`config.mk`:
```
export PLATFORM = asap7
export DESIGN_NAME = mem_port_arbiter
export DESIGN_NICKNAME = d
export VERILOG_FILES = /design/src/rtl/mem_port_arbiter_pkg.sv /design/src/rtl/register_8bit.sv /design/src/rtl/mem_port_arbiter.sv
export SDC_FILE = /design/constraint.sdc
export NUM_CORES = 1
export LEC_CHECK = 0
export BUFFER_PORTS_ARGS = -buffer_cell BUFx3_ASAP7_75t_R
export CORE_ASPECT_RATIO = 1.2
export CORE_MARGIN = 1
export CORE_UTILIZATION = 54
export CORNER = WC
export DETAILED_ROUTE_END_ITERATION = 6
export GPL_TIMING_DRIVEN = 0
export PLACE_DENSITY = 0.95
export SKIP_CTS_REPAIR_TIMING = 1
export SLEW_MARGIN = 20
export SYNTH_ARGS = -nofsm -noshare
export SYNTH_HDL_FRONTEND = slang
export SYNTH_SLANG_ARGS = --single-unit
```
`constraint.sdc`:
```
# times in ps, capacitances in fF
create_clock -name clock -period 980 [get_ports clock]
set_clock_uncertainty 10 [all_clocks]
set_input_delay 49 -clock clock [delete_from_list [all_inputs] [get_ports clock]]
set_output_delay 49 -clock clock [all_outputs]
set_load 5 [all_outputs]
```
`src/rtl/mem_port_arbiter_pkg.sv`:
```
// Shared constants for the two-port memory arbiter: FSM encoding, port indices
// and the round-robin pick.
package mem_port_arbiter_pkg;

  typedef enum logic [1:0] {
    IDLE   = 2'd0,
    ACCESS = 2'd1,
    WAIT   = 2'd2,
    DONE   = 2'd3
  } arb_state_e;

  localparam logic PORT0 = 1'b0;
  localparam logic PORT1 = 1'b1;

  // On a tie the port that was not granted last wins.
  function automatic logic rr_pick(input logic r0, input logic r1, input logic last);
    if (r0 && r1) return (last == PORT1) ? PORT0 : PORT1;
    return r1 ? PORT1 : PORT0;
  endfunction

endpackage

```
`src/rtl/register_8bit.sv`:
```
// Enable-loaded register with asynchronous clear; used for the arbiter's
// address and write-data latches.
module register_8bit #(
  parameter int WIDTH = 8
) (
  input  logic             clock,
  input  logic             aclr,
  input  logic             enable,
  input  logic [WIDTH-1:0] d,
  output logic [WIDTH-1:0] q
);

  always_ff @(posedge clock or posedge aclr) begin
    if (aclr)        q <= '0;
    else if (enable) q <= d;
  end

endmodule

```
`src/rtl/mem_port_arbiter.sv`:
```
// Round-robin arbiter giving two requesters access to one synchronous
// single-port memory; one access per IDLE/ACCESS/WAIT/DONE pass.
module mem_port_arbiter
  import mem_port_arbiter_pkg::*;
#(
  parameter int ADDR_W = 8,
  parameter int DATA_W = 8
) (
  input  logic              clock,
  input  logic              reset,
  input  logic              req0,
  input  logic              we0,
  input  logic [ADDR_W-1:0] addr0,
  input  logic [DATA_W-1:0] wdata0,
  output logic              ack0,
  output logic [DATA_W-1:0] rdata0,
  input  logic              req1,
  input  logic              we1,
  input  logic [ADDR_W-1:0] addr1,
  input  logic [DATA_W-1:0] wdata1,
  output logic              ack1,
  output logic [DATA_W-1:0] rdata1,
  output logic [ADDR_W-1:0] mem_addr,
  output logic [DATA_W-1:0] mem_data,
  output logic              mem_wren,
  output logic              mem_rden,
  input  logic [DATA_W-1:0] mem_q,
  output logic              busy
);

  arb_state_e        state_q, state_d;
  logic              grant, win;
  logic              we_q, idx_q, last_q;
  logic [ADDR_W-1:0] addr_d;
  logic [DATA_W-1:0] wdata_d;

  assign grant   = (state_q == IDLE) && (req0 || req1);
  assign win     = rr_pick(req0, req1, last_q);
  assign addr_d  = (win == PORT1) ? addr1  : addr0;
  assign wdata_d = (win == PORT1) ? wdata1 : wdata0;

  // The latches drive the memory bus directly, so it holds its last value
  // between accesses.
  register_8bit #(.WIDTH(ADDR_W)) u_addr_reg (
    .clock  (clock),
    .aclr   (reset),
    .enable (grant),
    .d      (addr_d),
    .q      (mem_addr)
  );

  register_8bit #(.WIDTH(DATA_W)) u_wdata_reg (
    .clock  (clock),
    .aclr   (reset),
    .enable (grant),
    .d      (wdata_d),
    .q      (mem_data)
  );

  always_ff @(posedge clock or posedge reset) begin
    if (reset) begin
      state_q <= IDLE;
      we_q    <= 1'b0;
      idx_q   <= PORT0;
      last_q  <= PORT1;
      rdata0  <= '0;
      rdata1  <= '0;
    end else begin
      state_q <= state_d;
      if (grant) begin
        we_q  <= (win == PORT1) ? we1 : we0;
        idx_q <= win;
      end
      // mem_q is valid during WAIT, one clock after ACCESS presented the address.
      if (state_q == WAIT && !we_q) begin
        if (idx_q == PORT1) rdata1 <= mem_q;
        else                rdata0 <= mem_q;
      end
      if (state_q == DONE) last_q <= idx_q;
    end
  end

  always_comb begin
    state_d = state_q;
    case (state_q)
      IDLE:    if (grant) state_d = ACCESS;
      ACCESS:  state_d = WAIT;
      WAIT:    state_d = DONE;
      DONE:    state_d = IDLE;
      default: state_d = IDLE;
    endcase
  end

  // Enables decode from the state register alone, so reset drops them at once.
  always_comb begin
    mem_wren = 1'b0;
    mem_rden = 1'b0;
    ack0     = 1'b0;
    ack1     = 1'b0;
    busy     = (state_q != IDLE);
    if (state_q == ACCESS) begin
      mem_wren = we_q;
      mem_rden = !we_q;
    end
    if (state_q == DONE) begin
      ack0 = (idx_q == PORT0);
      ack1 = (idx_q == PORT1);
    end
  end

endmodule

```
# Yosys cells after proc, flatten, opt, wreduce, memory -nomap -nowiden
# Cells that the tools add are included.
[totals]
register_bits = 37
inputBits = 46
out_inout_bits = 37
word_cells = 36
[op_classes]
n_eq_ne = 4
mux = 14
bitwise_logic = 1
n_reduce_logical = 9
[op_table]
columns = ["cell", "count"]
rows = [
  ["8-bit 2-to-1 mux", 2],
  ["1-bit 2-to-1 mux", 10],
  ["2-bit one-hot mux with 4 select lines", 1],
  ["2-bit == test, second input constant", 2],
  ["2-bit AND reduction", 2],
  ["1-bit logical AND", 3],
  ["2-bit by 1-bit == test with 1-bit output, second input constant", 1],
  ["2-bit logical NOT", 1],
  ["2-bit 2-to-1 mux", 1],
  ["2-bit != test, second input constant", 1],
  ["2-bit nonzero test", 1],
  ["1-bit logical NOT", 1],
  ["1-bit logical OR", 1],
  ["1-bit inverter", 1],
]

# Longest topological paths before layout
# Gate-level depths: netlist of the first run.
[logic_depth]
depth_word = 4
depth_mapped = 7
mapped_depth_nobuf = 4

# Cells and area by module
# A second synthesis of the first run with hierarchy kept.
[hier_totals]
cells_unflattened = 227
hier_area_um2 = 29.976
[modules_own_cells]
columns = ["mod", "instances", "cells_per_inst", "area_per_inst_um2", "seq_area_each_um2"]
rows = [
  ["mem_port_arbiter", 1, 139, 18.108, 7.961],
  ["register_8bit", 2, 44, 5.934, 3.033],
]

# Worst setup path before layout of the first run
# No wires, ideal clock.
[synth_timing]
path_kind = "reg2reg"
startpoint = "reg state_q[0]"
endpoint = "reg u_addr_reg.q[5]"
setup_time_ps = 39.3
arrival_time_ps = 326.8
t_required_ps = 930.7
path_slack_ps = 603.9
stages_incl_launch_ff = 7
n_path_buf = 2
period_less_slack_ps = 376.1
cell_sequence = "DFFASRHQNx1 -> NAND2x2 -> AO21x1 -> BUFx6f -> BUFx12f -> AOI21x1 -> AOI22x1"
[synth_via]
elab_chain_len = 2
[synth_rtl]
columns = ["item", "line", "rtl"]
rows = [
  ["start: declaration", "mem_port_arbiter.sv:31", "arb_state_e state_q, state_d;"],
  ["start signal: assignment", "mem_port_arbiter.sv:69", "state_q <= state_d;"],
  ["2-bit logical NOT", "mem_port_arbiter.sv:37", "assign grant = (state_q == IDLE) && (req0 || req1);"],
  ["1-bit logical AND", "mem_port_arbiter.sv:37", ""],
  ["end signal: assignment", "register_8bit.sv:14", "if (aclr) q <= '0;"],
  ["end signal: assignment", "register_8bit.sv:15", "else if (enable) q <= d;"],
  ["end: declaration", "register_8bit.sv:10", "output logic [WIDTH-1:0] q"],
]
# No other way between the ends.
# A chain may end at the register's enable or synchronous reset.

# Worst setup path after layout of the first run
[layout_timing]
startpoint = "reg last_q"
endpoint = "reg u_wdata_reg.q[6]"
[layout_via]
elab_chain_len = 4
[layout_rtl]
columns = ["item", "line", "rtl"]
rows = [
  ["start: declaration", "mem_port_arbiter.sv:33", "logic we_q, idx_q, last_q;"],
  ["start signal: assignment", "mem_port_arbiter.sv:79", "if (state_q == DONE) last_q <= idx_q;"],
  ["1-bit 2-to-1 mux (2 in a row)", "mem_port_arbiter_pkg.sv:17", "if (r0 && r1) return (last == PORT1) ? PORT0 : PORT1;"],
  ["1-bit 2-to-1 mux", "mem_port_arbiter_pkg.sv:18", "return r1 ? PORT1 : PORT0;"],
  ["8-bit 2-to-1 mux", "mem_port_arbiter.sv:40", "assign wdata_d = (win == PORT1) ? wdata1 : wdata0;"],
  ["end signal: assignment", "register_8bit.sv:14", ""],
  ["end signal: assignment", "register_8bit.sv:15", ""],
  ["end: declaration", "register_8bit.sv:10", ""],
]
# No other way between the ends. The select of a mux whose other input is x is not followed.

==> results of run 1 <==
==> power breakdown <==
part / internal (mW) / leakage (nW) / switching (mW)
Clock: 0.00638 / 7.54 / 0.0105
Combinational: 0.0727 / 335 / 0.0789
Sequential: 0.0639 / 96.5 / 0.0150
==> metal layers <==
layer / GRT usage [%] / vias up / part of all wire [%]
M2: 15.9 / 1240 / 33
M4: 5.70 / 36 / 12
M1: - / 905 / -
M5: 3.15 / 0 / 4.8
M7: 0 / - / 0
M3: 17.4 / 171 / 51
M6: 0 / 0 / 0
==> path summary, 6_finish.rpt <==
kind                            from                to  slack, ps
setup / recovery              last_q  u_wdata_reg.q[6]        560
hold / removal              addr1[4]   u_addr_reg.q[4]         13
setup reg to reg              last_q  u_wdata_reg.q[6]        560
hold reg to reg            rdata0[6]         rdata0[6]         92
max in group asynchronous      reset            last_q        835
min in group asynchronous      reset         rdata0[7]         21
==> cell families (layout without fill, tap and decap cells) <==
| kind of cell | Yosys count | after routing | synth area share (%) |
|---|---|---|---|
| flops | 37 | 37 | 48.9 |
| xor+xnor | 1 | 1 | 0.559 |
| buf+inv | 54 | 190 | 13.9 |
| compound gates | 55 | 55 | 23.1 |
| simple gates | 43 | 43 | 13.4 |
| other cells | 1 | 37 | 0.152 |
==> through the flow <==
step                      power [mW]  hold WS, ps  utilization (%)
after floorplan                0.180         51.4                -
after global placement         0.216         72.5             75.9
after detailed placement       0.218         61.4             76.6
after CTS                      0.234        -34.3             77.7
after global routing           0.256         9.68             83.9
final                          0.248         13.2             83.9
==> sequential cells by signal, indices dropped and copies added (netlist names) <==
signal	flops
u_wdata_reg.q	8
state_q	2
rdata0	8
we_q	1
last_q	1
u_addr_reg.q	8
rdata1	8
idx_q	1
==> critical path, stage by stage, from the launching register on <==
cell and delay (ps):
DFFASRHQNx1 116, OAI21x1 83, BUFx2 92, NAND2x1 32, AOI22x1 26, BUFx2 32
==> synthesized netlist by cell type <==
library cell,n
AO21x1,1
AND3x1,3
NOR2x1,1
OAI21x1,1
AND2x2,1
NAND2x1,33
NAND2x2,1
AOI22x1,17
OR4x1,2
BUFx6f,4
TIEHIx1,1
DFFASRHQNx1,37
XOR2x2,1
AO32x1,1
OA21x2,18
BUFx4f,1
INVx1,38
BUFx2,3
AOI21x1,17
BUFx12f,4
BUFx5,2
INVx3,1
INVx2,1
OR3x1,2
==> area by class of cell <==
cell class	count	area, µm²	area share (%)
flip-flops and latches	37	14.0	32.4
repair buffers	128	10.7	24.8
multi-input cells	99	10.6	24.6
plain buffers	14	2.20	5.09
inverters	40	1.81	4.18
well taps	58	1.69	3.91
tie cells	37	1.62	3.74
clock buffers	8	0.583	1.35
==> results.md, run 1 <==
* Status: complete, no violations
* DP HPWL at 482 µm
* Max-slew violation count at 0
* Seq/Total Area, Yosys at 48.9%
* Placer Congestion at 0.542
* Worst hold path class: primary input to flop
* Number of max-cap violations at 0
* H-tree levels at 2
* CP Data Arrival Time at 459 ps
* Hold Crit Depth at 4
* Initial drt markers at 22
* TritonCTS clock tree: built
* Num Clock Sinks at 37
* Routed via count at 2,352
* Setup TNS at 0 ps
* M3 routed WL at 350 µm
* Fraction of layout cells with a size suffix above 1 at 47.9%
* Nets at 408
* Clock tree buffer depth at 2
* Post-Synthesis Cells at 191
* Maximum number of pins on one net before global-route repair at 17
* Commonest cells after routing, fill and taps aside: 82 x BUFx3, 55 x BUFx2, 37 x INVx1, 37 x DFFASRHQNx1, 37 x TIEHIx1
* Clock root buffer: BUFx2
* Fmax at 2380 MHz
* M2 Wirelength at 226 µm
* Core Box Area at 51.6 µm²
* Die area at 86.4 µm²
* Setup violations, final at 0
* Maximum net fanout on the critical path at 10
* Starting Density at 55.6%
* Clock transition at path regs at 49 ps
* Power Density at 5730 nW/µm²
* Unrepaired setup endpoints after global routing: no
* Clock Latency Late Sink at 75 ps
* Post-synth top area share at 48.9%
* Required @ worst endpoint at 1019 ps
* Pre-CTS setup slack at 598 ps
* Worst setup margin at 560 ps
* CTS Buf Count at 5
* Leakage at 439 nW
* # IOs at 83
* Tcrit/Tclk final at 42.9%
* FILL cells at 211
* #FFs+latches synth at 37
* Port Buffer Count at 82
* FP Rows at 29
* Most area-hungry cell type in the Yosys netlist: DFFASRHQNx1
* First-pass GRT wire length at 947 µm
* Routed Antenna Nets at 0
* Non-Filler Instances at 421
* DR vias/cell at 5.59
* Relative slew slack at 55.2%
* Startpoint types: flop
* Cell area after synthesis at 28.7 µm²
* Grt ovf at 0
* Fin. Hold Viols at 0
* Design Area, Final at 43.3 µm²
* DR WL M4 at 81 µm
* Most common cell after layout, fill and taps aside: BUFx3
* Tmin final at 420 ps
* Cell variety after synth at 24
* Setup CP Type: flop to flop
* Syn avg cell area at 0.150 µm²
* DR WL/cell at 1.64 µm
* Routed WL at 691 µm
* Worst slew pin tran at 143 ps
* Vias in the first global route at 2,089
* Endpoint class of the critical path: flop
* # DRC at 0
* Yosys synthesis warning count at 1
* N_diodes at 0
* Layout area overhead at 50.9%
* TritonRoute pass-1 iters at 2
* Synth area leaders: DFFASRHQNx1 49%, NAND2x1 10%, AOI22x1 8.6%, AOI21x1 6.9%, OA21x2 6.4%
* Reg2reg path depth at 5
* All-Layer GR Usage at 8.56%
* Placed insts at 369
* Peak VDD IR at 1.19 mV
* Placement Cell Area at 39.5 µm²
* Die Wd at 8.65 µm
* Die Height at 9.99 µm
No activity file was read; power rests on OpenSTA's default activity.
==> run 2, diff against run 1 <==
Settings changed: CORE_UTILIZATION 54 to 46, PLACE_DENSITY 0.95 to 0.89.
Clock period 980 ps to 370 ps, I/O delays scaled along.
==> run 2 against run 1 <==
Against the previous run: the run now ends with negative setup slack unresolved; final cell count rose by 18%; routed wire length rose by 13%; first-iteration DRC count fell by 59%; highest routed layer unchanged; global-route usage fell by 0.89 points; combinational power rose to 2.7 times the previous value.
==> results.md, run 2 (same netlist as run 1, synthesis figures left out) <==
* Status: complete, but fails checks
* Failing checks: negative setup slack
* Clock Latency Late Sink at 76 ps
* Max-slew violation count at 0
* Layout area overhead at 71.3%
* Grt ovf at 0
* CTS Buf Count at 5
* Fmax at 2690 MHz
* Number of max-cap violations at 0
* # IOs at 83
* Placement Cell Area at 39.6 µm²
* TritonRoute pass-1 iters at 3
* FP Rows at 31
* Relative slew slack at 57.6%
* Endpoint class of the critical path: flop
* Design Area, Final at 49.1 µm²
* CP Data Arrival Time at 411 ps
* N_diodes at 0
* Setup violations, final at 4
* Nets at 481
* Tmin final at 371 ps
* Maximum number of pins on one net before global-route repair at 15
* Commonest cells after routing, fill and taps aside: 115 x BUFx2, 89 x BUFx3, 37 x INVx1, 37 x DFFASRHQNx1, 37 x TIEHIx1
* Clock transition at path regs at 49 ps
* Fraction of layout cells with a size suffix above 1 at 56.6%
* First-pass GRT wire length at 969 µm
* Port Buffer Count at 82
* TritonCTS clock tree: built
* Most common cell after layout, fill and taps aside: BUFx2
* All-Layer GR Usage at 7.67%
* Num Clock Sinks at 37
* Core Box Area at 60.1 µm²
* Power Density at 13,600 nW/µm²
* DP HPWL at 473 µm
* Routed WL at 779 µm
* Unrepaired setup endpoints after global routing: yes
* Clock root buffer: BUFx2
* FILL cells at 271
* Routed via count at 2,698
* Worst hold path class: primary input to asynchronous set/reset pin
* Placer Congestion at 0.544
* Hold_ws at 6.90 ps
* Startpoint types: flop
* DR vias/cell at 5.43
* Starting Density at 47.7%
* Pre-CTS setup slack at -15.7 ps
* H-tree levels at 2
* Vias in the first global route at 2,088
* Initial drt markers at 9
* Fin util at 81.8%
* # DRC at 0
* Tcrit/Tclk final at 100%
* Register area at 14.0 µm²
* Fin. Hold Viols at 0
* Die Wd at 9.21 µm
* Multi-input gate area at 10.6 µm²
* Peak VDD IR at 3.45 mV
* Leakage at 530 nW
* Setup CP Type: flop to flop
* Required @ worst endpoint at 409 ps
* Worst slew pin tran at 136 ps
* Die area at 98.1 µm²
* Worst setup margin at -1.31 ps
* Routed Antenna Nets at 0
* DR WL/cell at 1.57 µm
* Die Height at 10.7 µm
* Maximum net fanout on the critical path at 5
* Clock tree buffer depth at 2
==> run 2: cell types whose count changed in the layout (fill, tap and decap cells not counted), sizes merged <==
cell,delta
BUF,+72
==> run 2: power by group <==
part / internal (mW) / total, mW / switching, mW
clock: 0.0200 / 0.0477 / 0.0278
sequential: 0.169 / 0.208 / 0.0387
combinational: 0.199 / 0.411 / 0.212
==> run 2: worst max-delay path, cell delays in order (launching register included) <==
cell	delay, ps
DFFASRHQNx1	111
BUFx6f	41
OR4x1	65
BUFx6f	36
BUFx6f	27
NAND2x1	16
OA21x2	36
==> run 2: through the flow <==
stage | std cells | TNS [ps] | total power, mW
CTS | 380 | -174 | 0.624
detailed placement | 373 | -61.6 | 0.578
finish | 497 | -2.38 | 0.667
global placement | 371 | -51.9 | 0.572
global route | 497 | -164 | 0.689
floorplan | 227 | -37.9 | 0.475
==> run 2: cell type report <==
class	count	share of cell area, %
timing repair buffer	202	33.6
sequential	37	28.5
multi-input combinational	99	21.6
buffer	13	4.36
inverter	40	3.68
tap	62	3.68
tie	37	3.29
clock buffer	7	1.25
==> run 2: final timing paths <==
kind,from,to,slack [ps],depth (start not counted)
worst max-delay path,state_q[1],rdata1[6],-1,6
worst min-delay path,reset,rdata0[2],7,5
worst max register to register,state_q[1],rdata1[6],-1,6
worst min register to register,u_wdata_reg.q[7],u_wdata_reg.q[7],73,1
max in group asynchronous,reset,last_q,254,6
min in group clock,wdata1[3],u_wdata_reg.q[3],9,5
==> run 2: metal layers <==
layer	global-route usage (%)	vias to the layer above	routed length, µm
M1	-	1050	-
M2	15.2	1403	253
M3	15.5	202	402
M4	4.55	43	90
M5	2.33	0	32
M6	0	0	0
M7	0	-	0
==> run 3, diff against run 2 <==
Settings changed: BUFFER_PORTS_ARGS -buffer_cell BUFx3_ASAP7_75t_R to -buffer_cell BUFx2_ASAP7_75t_R, CORE_MARGIN 1 to default.
==> run 3 against run 2 <==
Against the previous run: the flow still finishes with violations (negative setup slack); fmax up 0.16%; via count is 0.67% lower; sequential power barely moved; clock power is 34% higher.
==> results.md, run 3 (same netlist as run 1, synthesis figures left out) <==
* Clock power share at 9.6%
* # IOs at 83
* CP Data Arrival Time at 406 ps
* Most common cell after layout, fill and taps aside: BUFx2
* TritonCTS clock tree: built
* Relative slew slack at 72.8%
* TritonRoute pass-1 iters at 4
* Hold_ws at 7.76 ps
* Die Height at 10.7 µm
* Failing checks: negative setup slack
* FP Rows at 31
* Worst slew pin tran at 87.1 ps
* Non-Filler Instances at 490
* Worst hold path class: primary input to asynchronous set/reset pin
* DR vias/cell at 5.47
* Peak VDD IR at 4.15 mV
* N_diodes at 0
* Nets at 473
* # DRC at 0
* Fmax at 2700 MHz
* Maximum number of pins on one net before global-route repair at 17
* Routed via count at 2,680
* First-pass GRT wire length at 953 µm
* Fin util at 79.8%
* H-tree levels at 2
* Commonest cells after routing, fill and taps aside: 186 x BUFx2, 37 x DFFASRHQNx1, 37 x TIEHIx1
* CP max stage cell: DFFASRHQNx1
* Layout area overhead at 67.1%
* Sw Share at 42.1%
* DR WL/cell at 1.64 µm
* Maximum net fanout on the critical path at 10
* Vias in the first global route at 2,121
* Worst setup margin at -0.705 ps
* FILL cells at 255
* Placer Congestion at 0.555
* Routed Antenna Nets at 0
* Total power at 0.665 mW
* Placed insts at 373
* Setup CP Type: flop to flop
* Int Power at 0.384 mW
* Unrepaired setup endpoints after global routing: yes
* Endpoint class of the critical path: flop
* Setup violations, final at 1
* Number of max-cap violations at 0
* Startpoint types: flop
* Comb power frac at 59.4%
* All-Layer GR Usage at 7.62%
* Sw Pwr at 0.280 mW
* Flop pwr share at 30.9%
* Core Box Area at 60.1 µm²
* Clock tree buffer depth at 2
* Leakage at 495 nW
* Required @ worst endpoint at 405 ps
* Fin. Hold Viols at 0
* Routed WL at 802 µm
* Num Clock Sinks at 37
* Critical Path, Cell by Cell: BUFx3 > BUFx6f > NAND2x2 > AO21x1 > BUFx6f > BUFx12f > AOI21x1 > AOI22x1
* Clock transition at path regs at 55 ps
* Port Buffer Count at 82
* Fraction of layout cells with a size suffix above 1 at 56.1%
* Clock Latency Late Sink at 78 ps
* Tcrit/Tclk final at 100%
* CTS Buf Count at 5
* Clock root buffer: BUFx2
* Grt ovf at 0
* Initial drt markers at 24
* Setup TNS at -0.705 ps
* Crit-path most repeated cell: BUFx6f
* Power Density at 13,900 nW/µm²
* Tmin final at 371 ps
* Die Wd at 9.21 µm
* Max-slew violation count at 0
* Status: complete, but fails checks
* Starting Density at 47.7%
* Die area at 98.1 µm²
* Worst path max stage delay at 95 ps
* DP HPWL at 469 µm
-- run 3: cell count changes in the layout (fill, tap and decap cells not counted) --
cell	change
BUFx10	+1
BUFx12f	+1
BUFx2	+71
BUFx3	-82
BUFx6f	+1
BUFx8	+1
INVx1	-1
INVx2	+1
-- run 3: path summary, 6_finish.rpt --
kind                                      start               end  slack (ps)  cells after the start
max in group asynchronous                 reset  u_wdata_reg.q[5]         269                      6
worst max register to register       state_q[0]  u_wdata_reg.q[5]        -0.7                      8
worst max-delay path                 state_q[0]  u_wdata_reg.q[5]        -0.7                      8
worst min register to register  u_addr_reg.q[2]   u_addr_reg.q[2]          72                      1
min in group clock                    wdata1[3]  u_wdata_reg.q[3]           8                      5
worst min-delay path                      reset         rdata0[6]           8                      5
-- run 3: final cells by class --
class                           count  area, µm²  share of cell area [%]
Sequential cell                    37       14.0                    29.2
Buffer                             13       2.14                    4.47
Tie cell                           37       1.62                    3.37
Clock buffer                        8      0.919                    1.92
Inverter                           40       1.82                    3.80
Multi-Input combinational cell     99       10.6                    22.2
Tap cell                           62       1.81                    3.77
Timing Repair Buffer              194       15.0                    31.3
-- run 3: power by group through the flow --
stage,Sequential [mW],Clock [mW],Combinational (mW)
after floorplan,0.205,0,0.270
after global placement,0.210,0,0.340
after detailed placement,0.211,0,0.346
after CTS,0.208,0.0647,0.346
after global routing,0.208,0.0672,0.410
final,0.205,0.0641,0.395
-- run 3: critical path: cells and delay by family, from the launching register on --
family                 cells  cell delay, ps
AOI/OAI and AO/OA          3              70
buffers and inverters      4             145
DFF                        1              95
and+or+nand+nor            1              14
-- run 3: layer usage --
layer	wire length (µm)	vias to the layer above	GRT usage [%]	part of all wire, %
M1	-	1035	-	-
M2	261	1409	15.3	33
M3	431	194	15.2	54
M4	77	42	3.85	9.6
M5	31	0	3.03	3.9
M6	0	0	0	0
M7	0	-	0	0
-- run 3: metrics by stage --
step / cell area [µm²] / setup slack (ps)
finish: 48.0 / -0.705
global route: 48.0 / -11.3
floorplan: 30.3 / -3.23
CTS: 39.3 / -37.6
global placement: 38.1 / -11.2
detailed placement: 38.4 / -16.2
